### config.mk
export PLATFORM = ihp-sg13g2
export DESIGN_NAME = store_rmw_unit
export DESIGN_NICKNAME = d
export VERILOG_FILES = /design/src/rtl/store_rmw_pkg.sv /design/src/rtl/store_merge.sv /design/src/rtl/store_rmw_unit.sv
export SDC_FILE = /design/constraint.sdc
export NUM_CORES = 1
export LEC_CHECK = 0
export BUFFER_PORTS_ARGS = -buffer_cell sg13g2_buf_2
export CAP_MARGIN = 20
export CELL_PAD_IN_SITES_DETAIL_PLACEMENT = 0
export CELL_PAD_IN_SITES_GLOBAL_PLACEMENT = 1
export CORE_MARGIN = 24
export CORE_UTILIZATION = 45
export CTS_CLUSTER_SIZE = 5
export DETAILED_ROUTE_END_ITERATION = 10
export PLACE_DENSITY = 0.94
export SLEW_MARGIN = 20
export SYNTH_ARGS = -nofsm -noshare
export SYNTH_HDL_FRONTEND = slang
export SYNTH_HIERARCHICAL = 1
export SYNTH_SLANG_ARGS = --single-unit
### constraint.sdc
create_clock -name clk -period 3.79 [get_ports clk]
set_input_delay 0.379 -clock clk [delete_from_list [all_inputs] [get_ports clk]]
set_output_delay 0.379 -clock clk [all_outputs]
set_load 0.02 [all_outputs]
### src/rtl/store_rmw_pkg.sv
// store_rmw_pkg: funct3 encodings, FSM states and request classification shared by the store RMW unit.
package store_rmw_pkg;
  localparam logic [2:0] F3_SB = 3'b000;
  localparam logic [2:0] F3_SH = 3'b001;
  localparam logic [2:0] F3_SW = 3'b010;
  localparam logic [2:0] F3_SD = 3'b011;
  typedef enum logic [2:0] {IDLE, RD, MERGE, WR, ERR} state_e;
  function automatic logic f3_legal(input logic [2:0] f3, input int xlen);
    return !f3[2] && (f3 != F3_SD || xlen == 64);
  endfunction
  function automatic logic f3_full(input logic [2:0] f3, input int xlen);
    return xlen == 64 ? f3 == F3_SD : f3 == F3_SW;
  endfunction
  function automatic logic misaligned(input logic [2:0] f3, input logic [2:0] a);
    return f3 == F3_SH ? a[0] : f3 == F3_SW ? |a[1:0] : f3 == F3_SD ? |a : 1'b0;
  endfunction
endpackage

### src/rtl/store_merge.sv
// store_merge: little-endian lane merge of store data into a read word; sub-size offset bits are dropped.
module store_merge
  import store_rmw_pkg::*;
#(
  parameter int XLEN = 32
) (
  input  logic [XLEN-1:0]             rdata_i,
  input  logic [XLEN-1:0]             wdata_i,
  input  logic [$clog2(XLEN/8)-1:0]   offset_i,
  input  logic [2:0]                  funct3_i,
  output logic [XLEN-1:0]             merged_o
);
  localparam int NB = XLEN / 8;
  localparam int OW = $clog2(NB);
  logic [2:0]      size_m1;
  logic [7:0]      bmask;
  logic [OW-1:0]   off;
  logic [NB-1:0]   lanes;
  logic [XLEN-1:0] sdata;
  assign size_m1 = funct3_i == F3_SB ? 3'd0 : funct3_i == F3_SH ? 3'd1 : funct3_i == F3_SW ? 3'd3 : 3'd7;
  assign bmask   = funct3_i == F3_SB ? 8'h01 : funct3_i == F3_SH ? 8'h03 : funct3_i == F3_SW ? 8'h0F : 8'hFF;
  assign off     = offset_i & ~OW'(size_m1);
  assign lanes   = NB'(bmask) << off;
  assign sdata   = wdata_i << {off, 3'b000};
  for (genvar k = 0; k < NB; k++) begin : g_lane
    assign merged_o[8*k+:8] = lanes[k] ? sdata[8*k+:8] : rdata_i[8*k+:8];
  end
endmodule

### src/rtl/store_rmw_unit.sv
// store_rmw_unit: store sequencer doing read-modify-write for sub-word stores; STORE_RMW_MISALIGN_TRAP_EN traps misaligned stores.
module store_rmw_unit
  import store_rmw_pkg::*;
#(
  parameter int XLEN   = 32,
  parameter int ADDR_W = 32
) (
  input  logic              clk,
  input  logic              reset,
  input  logic              req_valid,
  output logic              req_ready,
  input  logic [ADDR_W-1:0] req_addr,
  input  logic [XLEN-1:0]   req_data,
  input  logic [2:0]        req_funct3,
  output logic [ADDR_W-1:0] mem_addr,
  output logic              mem_rd_en,
  input  logic [XLEN-1:0]   mem_rdata,
  output logic              mem_wr_en,
  output logic [XLEN-1:0]   mem_wdata,
  output logic              done,
  output logic              err
);
  localparam int OW = $clog2(XLEN / 8);
  state_e            state_q;
  logic [ADDR_W-1:0] addr_q;
  logic [XLEN-1:0]   data_q, wdata_q, merged;
  logic [OW-1:0]     off_q;
  logic [2:0]        f3_q;
  logic              rd_q, wr_q, done_q, err_q, bad;
`ifdef STORE_RMW_MISALIGN_TRAP_EN
  assign bad = !f3_legal(req_funct3, XLEN) || misaligned(req_funct3, req_addr[2:0]);
`else
  assign bad = !f3_legal(req_funct3, XLEN);
`endif
  store_merge #(.XLEN(XLEN)) u_merge (
    .rdata_i  (mem_rdata),
    .wdata_i  (data_q),
    .offset_i (off_q),
    .funct3_i (f3_q),
    .merged_o (merged)
  );
  always_ff @(posedge clk or posedge reset) begin
    if (reset) begin
      state_q <= IDLE;
      addr_q  <= '0;
      data_q  <= '0;
      wdata_q <= '0;
      off_q   <= '0;
      f3_q    <= '0;
      rd_q    <= 1'b0;
      wr_q    <= 1'b0;
      done_q  <= 1'b0;
      err_q   <= 1'b0;
    end else begin
      rd_q   <= 1'b0;
      wr_q   <= 1'b0;
      done_q <= 1'b0;
      err_q  <= 1'b0;
      case (state_q)
        IDLE: if (req_valid) begin
          if (bad) begin
            state_q <= ERR;
            done_q  <= 1'b1;
            err_q   <= 1'b1;
          end else begin
            addr_q <= {req_addr[ADDR_W-1:OW], OW'(0)};
            data_q <= req_data;
            off_q  <= req_addr[OW-1:0];
            f3_q   <= req_funct3;
            if (f3_full(req_funct3, XLEN)) begin
              state_q <= WR;
              wr_q    <= 1'b1;
              done_q  <= 1'b1;
              wdata_q <= req_data;
            end else begin
              state_q <= RD;
              rd_q    <= 1'b1;
            end
          end
        end
        RD: state_q <= MERGE;
        // mem_rdata for the RD strobe is valid now
        MERGE: begin
          state_q <= WR;
          wr_q    <= 1'b1;
          done_q  <= 1'b1;
          wdata_q <= merged;
        end
        default: state_q <= IDLE;
      endcase
    end
  end
  assign req_ready = state_q == IDLE;
  assign mem_addr  = addr_q;
  assign mem_rd_en = rd_q;
  assign mem_wr_en = wr_q;
  assign mem_wdata = wdata_q;
  assign done      = done_q;
  assign err       = err_q;
endmodule
# Word level (Yosys, flattened, before mapping)
# Index checks and enable logic that the tools add are counted.
# W data, S select, Z words.
# word_totals
memories	0
rom_bits	0
ff_bits	106
latch_bits	0
ram_bits	0
in_bits	102
# op_classes
order_cmp	0
mux	30
n_shift	2
n_mul	0
eq_ne	8
bitwise_logic	2
n_addsub	0
reduce_logical	7
div	0
# op_table
op	n
$mux W32	3
$pmux W32 S2	1
$mux W8	4
$shl A32 B5 Y32	1
$mux W1	12
$pmux W3 S3	1
$mux W4	2
$eq A3 B1 Y1 const B	2
$eq A3 B2 Y1 const B	2
$logic_not A3 Y1	2
$mux W2	3
$mux W3	2
$ne A2 B1 Y1 const B	2
$pmux W1 S2	2
$reduce_and A4 Y1	1
$shl A4 B2 Y4	1
$ne A3 B2 Y1 const B	1
$reduce_and A3 Y1	1
$and A2 B2 Y2	1
$ne A2 B2 Y1 const B	1
$not A2 Y2	1
$reduce_bool A2 Y1	1
$logic_and A1 B1 Y1	1
$logic_not A1 Y1	1

# Depth between registers and ports, before layout
# Gate-level depths: netlist (run 1).
# depth
depth_word	8
mapped_depth	8

# By module
# Netlist (run 1), hierarchy kept.
# modules_own_cells
mod	cells_per_inst	n_inst	area_each_um2
store_rmw_unit	354	1	8156.6
store_merge	136	1	1306.1

# Worst setup path after synthesis (run 1)
# Ideal clock, no wire load.
# synth_timing
path_type	input port to flip-flop
from	input port req_funct3[1]
to	register addr_q[25] (netlist: mem_addr[25])
setup_time_ns	0.119
t_arrival_ns	0.998
stages	6
path_slack_ns	2.674
cell_sequence	a21oi_1 nand3_1 buf_4 buf_16 buf_16 mux2_1
# synth_between
elab_chain_cells	3
# synth_lines
item	line	rtl
start: declaration	store_rmw_unit.sv:14	input logic [2:0] req_funct3,
$ne A3 B2 Y1	store_rmw_pkg.sv:9	return !f3[2] && (f3 != F3_SD || xlen == 64);
$logic_and A1 B1 Y1	store_rmw_pkg.sv:9	
$reduce_and A3 Y1 (no source line)	-	
end signal: assignment	store_rmw_unit.sv:66	addr_q <= {req_addr[ADDR_W-1:OW], OW'(0)};
end: declaration	store_rmw_unit.sv:25	logic [ADDR_W-1:0] addr_q;
# Every way passes these cells.
# A chain may end at the register's enable or synchronous reset.

# Worst setup path after layout (run 1)
# layout_timing
from	register state_q[1]
to	register addr_q[27] (netlist: mem_addr[27])
# layout_between
elab_chain_cells	2
# layout_lines
item	line	rtl
start: declaration	store_rmw_unit.sv:24	state_e state_q;
start signal: assignment	store_rmw_unit.sv:44	state_q <= IDLE;
start signal: assignment	store_rmw_unit.sv:62	state_q <= ERR;
start signal: assignment	store_rmw_unit.sv:71	state_q <= WR;
$logic_not A3 Y1	store_rmw_unit.sv:59	case (state_q)
$reduce_and A3 Y1 (no source line)	-	
# Every way passes these cells.

==> results of run 1 <==
==> cell families after synthesis <==
logic type      Yosys count  synth area share, %
simple gates            111                 9.86
compound gates          106                 11.8
flops                   106                 54.9
buf+inv                  94                 9.63
mux                      72                 13.8
other cells               1               0.0767
==> per-stage QoR <==
stage	total power (uW)	hold WS, ns	instances	instance area (um2)
after detailed placement	4140	0.286	677	10800
after floorplan	3580	0.283	491	9470
after CTS	5100	0.253	700	11600
after global placement	4070	0.280	677	10800
final	5070	0.277	700	11600
after global routing	5340	0.243	700	11600
==> how the worst max path moves through the flow <==
stage / startpoint / endpoint / slack [ns] / cells past startpoint
floorplan: reset / data_q[0] / 1.38 / 1
global placement: req_funct3[1] / mem_addr[29] / 2.02 / 7
detailed placement: req_funct3[1] / mem_addr[27] / 1.95 / 7
CTS: state_q[1] / mem_addr[27] / 2.10 / 6
global route: state_q[1] / mem_addr[27] / 1.95 / 6
finish: state_q[1] / mem_addr[27] / 2.13 / 6
==> state kept, by name, indices dropped and copies added (netlist names) <==
register and flops:
data_q 32, mem_wdata 32, mem_addr 30, f3_q 3, state_q 3, off_q 2
done 1, err 1, mem_rd_en 1, mem_wr_en 1
==> final cells by class <==
class / instances / area [um2] / area share (%)
inverters: 59 / 321 / 2.78
clock inverters: 6 / 32.7 / 0.282
tie cells: 2 / 14.5 / 0.125
clock buffers: 17 / 749 / 6.48
multi-input cells: 289 / 3350 / 29.0
repair buffers: 221 / 1910 / 16.5
flip-flops and latches: 106 / 5190 / 44.9
==> routing by layer <==
layer	GRT usage [%]	vias to the layer above	part of all wire, %
Metal1	-	2189	-
Metal2	19.8	2023	52
Metal3	13.1	124	46
Metal4	0.0724	4	2.7
Metal5	0	-	0.022
==> worst register-to-register path, stage by stage, from the launching register on <==
cell,delay [ns]
dfrbpq_1,0.21
nor3_2,0.23
nand3_1,0.32
buf_1,0.22
buf_1,0.19
buf_1,0.21
mux2_1,0.18
==> power breakdown <==
group	switching, uW	total, uW	internal, uW
logic	910	1630	725
registers	223	2480	2260
clock network	315	952	636
==> cell usage in the layout (no fill, tap or decap), types with 4 or more instances in the layout <==
| master | count |
|---|---|
| buf_16 | 16 |
| nand3_1 | 29 |
| dfrbpq_1 | 106 |
| nand2b_1 | 9 |
| a221oi_1 | 16 |
| a21oi_1 | 52 |
| and2_1 | 5 |
| o21ai_1 | 4 |
| mux2_1 | 72 |
| nand2_1 | 44 |
| inv_1 | 65 |
| buf_1 | 53 |
| a22oi_1 | 32 |
| buf_2 | 168 |
| nor2_1 | 15 |
==> results_dict.tcl, run 1 <==
set metrics [dict create \
    outcome "finished, violations left" \
    violations "fanout limit" \
    numCtsBuffers 17 \
    end_kind "register" \
    wl_metal4_um 610 \
    critical_path_buf_inv_count 3 \
    finalSetupTns_ns 0 \
    synth_area_leaders "dfrbpq_1 55%, mux2_1 14%, a21oi_1 5.0%" \
    rows 37 \
    r2r_cells 6 \
    cts_root_buf "buf_8" \
    nets 798 \
    slowest_delay_ns 0.32 \
    num_antenna_cells 0 \
    core_um2 20300 \
    relSlewSlack_pct 76.2 \
    synth_area_leader_cell "dfrbpq_1" \
    ys_seq_area_share_pct 54.9 \
    fillers 1056 \
    synth_area_um2 9460 \
    cts_resized 0 \
    die_w_um 193 \
    grt.total_usage_pct 8.07 \
    crit_top_cell "buf_1" \
    ys_ff_latch 106 \
    critPathSlowestCell "nand3_1" \
    htreeDepth 4 \
    tap_cells 0 \
    tightest_slew_ns 0.596 \
    ios 171 \
    syn_inst 490 \
    drt-pass1-iter-count 5 \
    vias 4340 \
    gp_congestion 0.559 \
    r2r_end "mem_addr[27]" \
    metal2_length_mm 11.7 \
    worstPathRequired_ns 3.96 \
    vias_per_cell 6.20 \
    max_freq_mhz 601 \
    finalSetupViolations 0 \
    finalCriticalPeriod_ns 1.66 \
    power.density_nw_per_um2 438 \
    cp-start-kind "register" \
    grt_pass1_vias 4549 \
    synth.most_common_cell "dfrbpq_1" \
    drc 0 \
    cts_tree "built" \
    rsz0062_at_grt "false" \
    cp_cell_sequence "nor3_2, nand3_1, buf_1, buf_1, buf_1, mux2_1" \
    area_delta_synth_final_pct 22.3 \
    drive_above_1_share_pct 27.3 \
    crit_type "register to register" \
    synthFlopType "dfrbpq_1" \
    grt_max_degree 17 \
    netlist_top_cells_count "106 x dfrbpq_1, 72 x mux2_1, 59 x inv_1" \
    hp-start "req_addr[28]" \
    clk_latency_ns 0.30 \
    fanout_violations 1 \
    ys_warn_count 4 \
    leakage_uw 0.629 \
    postSynthAreaPerCell_um2 19.3 \
    skew_ns 0.0105 \
    cts_buffer_depth 2 \
    cts_hold_buf 0 \
    routed_wl_mm 22.6 \
    cts.sinks 106 \
    hp-class "input pin to register" \
    path_clk_slew_ns 0.03 \
    post-route-util_pct 57.1 \
    cts_setup_buffers 0 \
    gr-total-overflow 0 \
    dr_wl_metal3_mm 10.3 \
    setup_ws_ns 2.13 \
    antenna_left 0 \
    die_h_um 193 \
    hold_violations 0 \
    reg2reg_slack_ns 2.13 \
    wl_per_cell_um 32.3 \
    whs_endpoint "mem_addr[28]" \
    report.final.slew_viol_count 0 \
    arrival_ns 1.84 \
    pre_cts_slack_ns 1.95 \
    grt_pass1_wl_mm 33.3 \
    maxCapViolCount 0 \
    post-route-period-util_pct 43.9 \
    ir_drop_mv 5.19 \
    dieArea_um2 37300 \
    place.detailed.hpwl_mm 18.8 \
    antenna_found_initial 0 \
    initial_core_util_pct 46.7 \
    drtIter0Drc 225 \
    critPathMaxFanout 8 \
    port_buffers 168 \
    synth_top_area_share_pct 54.9 \
    hold_path_depth 2 \
    synthDistinctLibCells 26 \
    r2r_start "state_q[1]" \
    crit_family "buffers and inverters" \
]
No activity file was read; power rests on OpenSTA's default activity.
==> inputs of run 2 (changes only) <==
Settings changed: CORE_UTILIZATION 45 to 38, PLACE_DENSITY 0.94 to 0.85.
Clock period 3.79 ns to 1.5 ns, I/O delays scaled along.
==> run 2 against run 1 <==
Effect of this change:
- the flow still finishes with violations (fanout limit)
- clock power increased to 2.5 times the previous value
- clock skew fell by 0.0039 ns
- critical path type unchanged
- via count shrank 1.9%
- non-clock buffer count rose by 8
- largest power group unchanged
- sequential cell count unchanged
- core utilization down 9.2 points
- global-route usage fell by 0.78 points
- critical path depth unchanged
- worst hold slack got worse by 0.23 ns
- cell area is 0.96% higher
- sequential power grew to 2.5 times the previous value
- die area up 14%
==> results_dict.tcl, run 2 (same netlist as run 1, synthesis figures left out) <==
set metrics [dict create \
    cts_hold_buf 0 \
    die_h_um 206 \
    grt_pass1_wl_mm 34.2 \
    gp_congestion 0.580 \
    antenna_found_initial 0 \
    final_common_cell "buf_2" \
    cp-start-kind "register" \
    core_um2 24400 \
    cts_root_buf "buf_8" \
    crit_type "register to register" \
    drtIter0Drc 231 \
    grt_util_metal3_pct 12.2 \
    critPathSlowestCell "and4_1" \
    tap_cells 0 \
    seqCellArea_um2 5190 \
    initial_core_util_pct 38.8 \
    grt_max_degree 17 \
    port_buffers 168 \
    cts_tree "built" \
    vias 4258 \
    post-route-period-util_pct 90.7 \
    cts_buffer_depth 2 \
    power.density_nw_per_um2 1100 \
    multi_input_area_um2 3350 \
    numCtsBuffers 17 \
    grt_pass1_vias 4627 \
    placed_cells 685 \
    gr-max-usage-layer "Metal2" \
    cts_resized 0 \
    crit_top_cell "buf_2" \
    end_kind "register" \
    worstPathRequired_ns 1.66 \
    critPathMaxFanout 8 \
    ios 171 \
    pre_cts_slack_ns 0.175 \
    cp_cell_sequence "nor3_2, and4_1, buf_2, buf_2, a21oi_1, a22oi_1" \
    slowest_delay_ns 0.31 \
    arrival_ns 1.52 \
    vias_per_cell 6.01 \
    hp-class "input pin to register" \
    clk_latency_ns 0.30 \
    max_freq_mhz 735 \
    htreeDepth 4 \
    routed_wl_mm 23.2 \
    nets 806 \
    finalSetupTns_ns 0 \
    setup_ws_ns 0.140 \
    outcome "finished, violations left" \
    report.final.slew_viol_count 0 \
    ir_drop_mv 10.8 \
    wl_per_cell_um 32.8 \
    path_clk_slew_ns 0.03 \
    skew_ns 0.00661 \
    die_w_um 206 \
    crit_family "simple AND/OR/NAND/NOR gates" \
    drive_above_1_share_pct 29.1 \
    maxCapViolCount 0 \
    drt-pass1-iter-count 5 \
    tightest_slew_ns 0.493 \
    place.detailed.hpwl_mm 19.1 \
    grt_use_metal4_pct 0.0628 \
    finalSetupViolations 0 \
    critical_path_buf_inv_count 2 \
    rows 41 \
    finalNonFillerCells 708 \
    num_antenna_cells 0 \
    grt.total_usage_pct 7.29 \
    leakage_uw 0.872 \
    relSlewSlack_pct 80.4 \
    fin_total_pwr_uw 12900 \
    finalCriticalPeriod_ns 1.36 \
    antenna_left 0 \
    final_cell_mix "179 x buf_2, 106 x dfrbpq_1, 72 x mux2_1" \
    hold_violations 0 \
    cts.sinks 106 \
    fanout_violations 1 \
    fillers 1427 \
    violations "fanout limit" \
    dieArea_um2 42400 \
    drc 0 \
    gr-total-overflow 0 \
    rsz0062_at_grt "false" \
    area_delta_synth_final_pct 23.4 \
    cts_setup_buffers 0 \
    grt_use_metal2_pct 17.4 \
]
==> run 2: where the power goes <==
group	switching, uW	internal (uW)
clock network	816	1610
logic	2290	1880
registers	572	5720
total	3670	9200
==> run 2: cell type report <==
cell class / count / share of cell area [%]
multi-input combinational: 289 / 28.7
clock inverter: 6 / 0.280
sequential: 106 / 44.4
clock buffer: 17 / 6.41
inverter: 59 / 2.76
timing repair buffer: 229 / 17.3
tie: 2 / 0.124
==> run 2: per-layer routing <==
metal	up-vias	wire length [um]
Metal5	-	39
Metal2	1933	11600
Metal3	118	10700
Metal1	2201	-
Metal4	6	832
==> run 2: through the flow <==
step	cell area (um2)	util [%]	hold WS, ns
after floorplan	9470	-	0.257
after global placement	10900	44.7	0.283
after detailed placement	10900	44.7	0.285
after CTS	11700	47.9	0.0271
after global routing	11700	47.9	0.0203
final	11700	47.9	0.0448
==> run 2: worst register-to-register path, stage by stage (launching register included) <==
cell and delay (ns):
dfrbpq_1 0.21, nor3_2 0.24, and4_1 0.31, buf_2 0.15
buf_2 0.15, a21oi_1 0.10, a22oi_1 0.08
==> run 2: worst paths after layout <==
kind	start	to	slack (ns)	cells after the start
setup / recovery	state_q[1]	mem_wdata[17]	0.14	6
max in group asynchronous	reset	mem_wdata[14]	0.86	4
hold reg to reg	mem_wdata[1]	mem_wdata[1]	0.29	2
hold / removal	req_addr[23]	mem_addr[23]	0.04	2
setup reg to reg	state_q[1]	mem_wdata[17]	0.14	6
min in group asynchronous	reset	mem_addr[3]	0.29	3
==> inputs of run 3 (changes only) <==
Settings changed: GPL_TIMING_DRIVEN set to 0.
==> run 3 against run 2 <==
Effect of this change:
- the flow still finishes with violations (fanout limit)
- die area unchanged
- routed wire length up 9.0%
- cell area up 3.8%
- core utilization increased by 1.8 points
- via count increased by 4.6%
- combinational power up 7.9%
- clock power about the same
- maximum frequency fell by 2.7%
- sequential share of layout area decreased by 1.6 points
- critical endpoint is now mem_wdata[19]
==> results_dict.tcl, run 3 (same netlist as run 1, synthesis figures left out) <==
set metrics [dict create \
    outcome "finished, violations left" \
    violations "fanout limit" \
    reg2reg_slack_ns 0.10 \
    relSlewSlack_pct 87.7 \
    clk_latency_ns 0.30 \
    antenna_left 0 \
    grt_use_metal2_pct 18.8 \
    finalCriticalPeriod_ns 1.40 \
    crit_top_cell "buf_8" \
    gr-max-usage-layer "Metal2" \
    fanout_violations 1 \
    place.detailed.hpwl_mm 20.7 \
    slowest_delay_ns 0.21 \
    area_delta_synth_final_pct 28.2 \
    fillers 1423 \
    core_um2 24400 \
    numCtsBuffers 17 \
    report.final.slew_viol_count 0 \
    rsz0062_at_grt "false" \
    cp_cell_sequence "nor3_2, buf_2, and4_1, buf_8, buf_8, buf_1, a21oi_1, a22oi_1" \
    grt_max_degree 17 \
    initial_core_util_pct 38.8 \
    gr-total-overflow 0 \
    critPathMaxFanout 8 \
    end_kind "register" \
    grt_use_metal4_pct 0.251 \
    path_clk_slew_ns 0.03 \
    die_h_um 206 \
    port_buffers 168 \
    arrival_ns 1.56 \
    num_antenna_cells 0 \
    crit_family "buffers and inverters" \
    finalSetupTns_ns 0 \
    max_freq_mhz 715 \
    crit_type "register to register" \
    drc 0 \
    fin_total_pwr_uw 13200 \
    drtIter0Drc 241 \
    final_cell_mix "180 x buf_2, 106 x dfrbpq_1, 72 x mux2_1" \
    grt_util_metal3_pct 13.6 \
    hp-class "input pin to register" \
    final_common_cell "buf_2" \
    critPathSlowestCell "dfrbpq_1" \
    tap_cells 0 \
    rows 41 \
    dieArea_um2 42400 \
    hold_violations 0 \
    drt-pass1-iter-count 5 \
    cp-start-kind "register" \
    routed_wl_mm 25.3 \
    ir_drop_mv 16.9 \
    maxCapViolCount 0 \
    wl_per_cell_um 34.7 \
    drive_above_1_share_pct 30.3 \
    die_w_um 206 \
    leakage_uw 0.851 \
    finalSetupViolations 0 \
    htreeDepth 4 \
    nets 827 \
    antenna_found_initial 0 \
    tightest_slew_ns 0.309 \
    cts_buffer_depth 2 \
    cts.sinks 106 \
    post-route-period-util_pct 93.2 \
    worstPathRequired_ns 1.66 \
    ios 171 \
    grt_pass1_vias 4932 \
    grt.total_usage_pct 8.03 \
    gp_congestion 0.583 \
    skew_ns 0.00414 \
    vias 4454 \
    cts_tree "built" \
    cts_root_buf "buf_8" \
    grt_pass1_wl_mm 37.1 \
    critical_path_buf_inv_count 4 \
    power.density_nw_per_um2 1090 \
    vias_per_cell 6.11 \
]
-- run 3: stage by stage --
step                cells  util, %  hold WS [ns]  setup WS [ns]  cell area, um2
floorplan             491        -         0.257          0.214            9470
finish                729     49.7        0.0425          0.102           12100
CTS                   729     49.7        0.0275         0.0486           12100
detailed placement    705     46.4         0.288         -0.205           11300
global placement      659     45.1         0.281         -0.235           11000
global route          729     49.7       0.00629        0.00383           12100
-- run 3: power breakdown --
group / internal [uW] / switching (uW)
registers: 5710 / 560
clock network: 1610 / 820
logic: 2030 / 2460
total: 9360 / 3840
-- run 3: final cells by class --
type / instances / area, um2 / area share (%)
flip-flops and latches: 106 / 5190 / 42.8
multi-input cells: 289 / 3350 / 27.6
repair buffers: 215 / 1870 / 15.5
clock buffers: 17 / 749 / 6.18
plain buffers: 35 / 590 / 4.86
inverters: 59 / 323 / 2.66
clock inverters: 6 / 32.7 / 0.269
tie cells: 2 / 14.5 / 0.120
-- run 3: worst paths after layout --
| check | startpoint | endpoint | depth (start not counted) |
|---|---|---|---|
| worst min-delay path | req_addr[20] | mem_addr[20] | 2 |
| max in group asynchronous | reset | mem_addr[14] | 6 |
| worst max-delay path | state_q[1] | mem_wdata[19] | 8 |
| worst max register to register | state_q[1] | mem_wdata[19] | 8 |
| min in group asynchronous | reset | mem_wdata[31] | 4 |
| worst min register to register | mem_wdata[16] | mem_wdata[16] | 2 |
-- run 3: per-layer routing --
| metal | wire length (um) | vias up |
|---|---|---|
| Metal5 | 35 | - |
| Metal4 | 990 | 4 |
| Metal3 | 11900 | 120 |
| Metal2 | 12400 | 2081 |
| Metal1 | - | 2249 |
-- run 3: repair_timing --
item,in CTS,in global routing
setup buffers,1,0
resized for setup,1,4
pin swaps,1,0
hold buffers,0,0
endpoints found under the setup margin,16,36
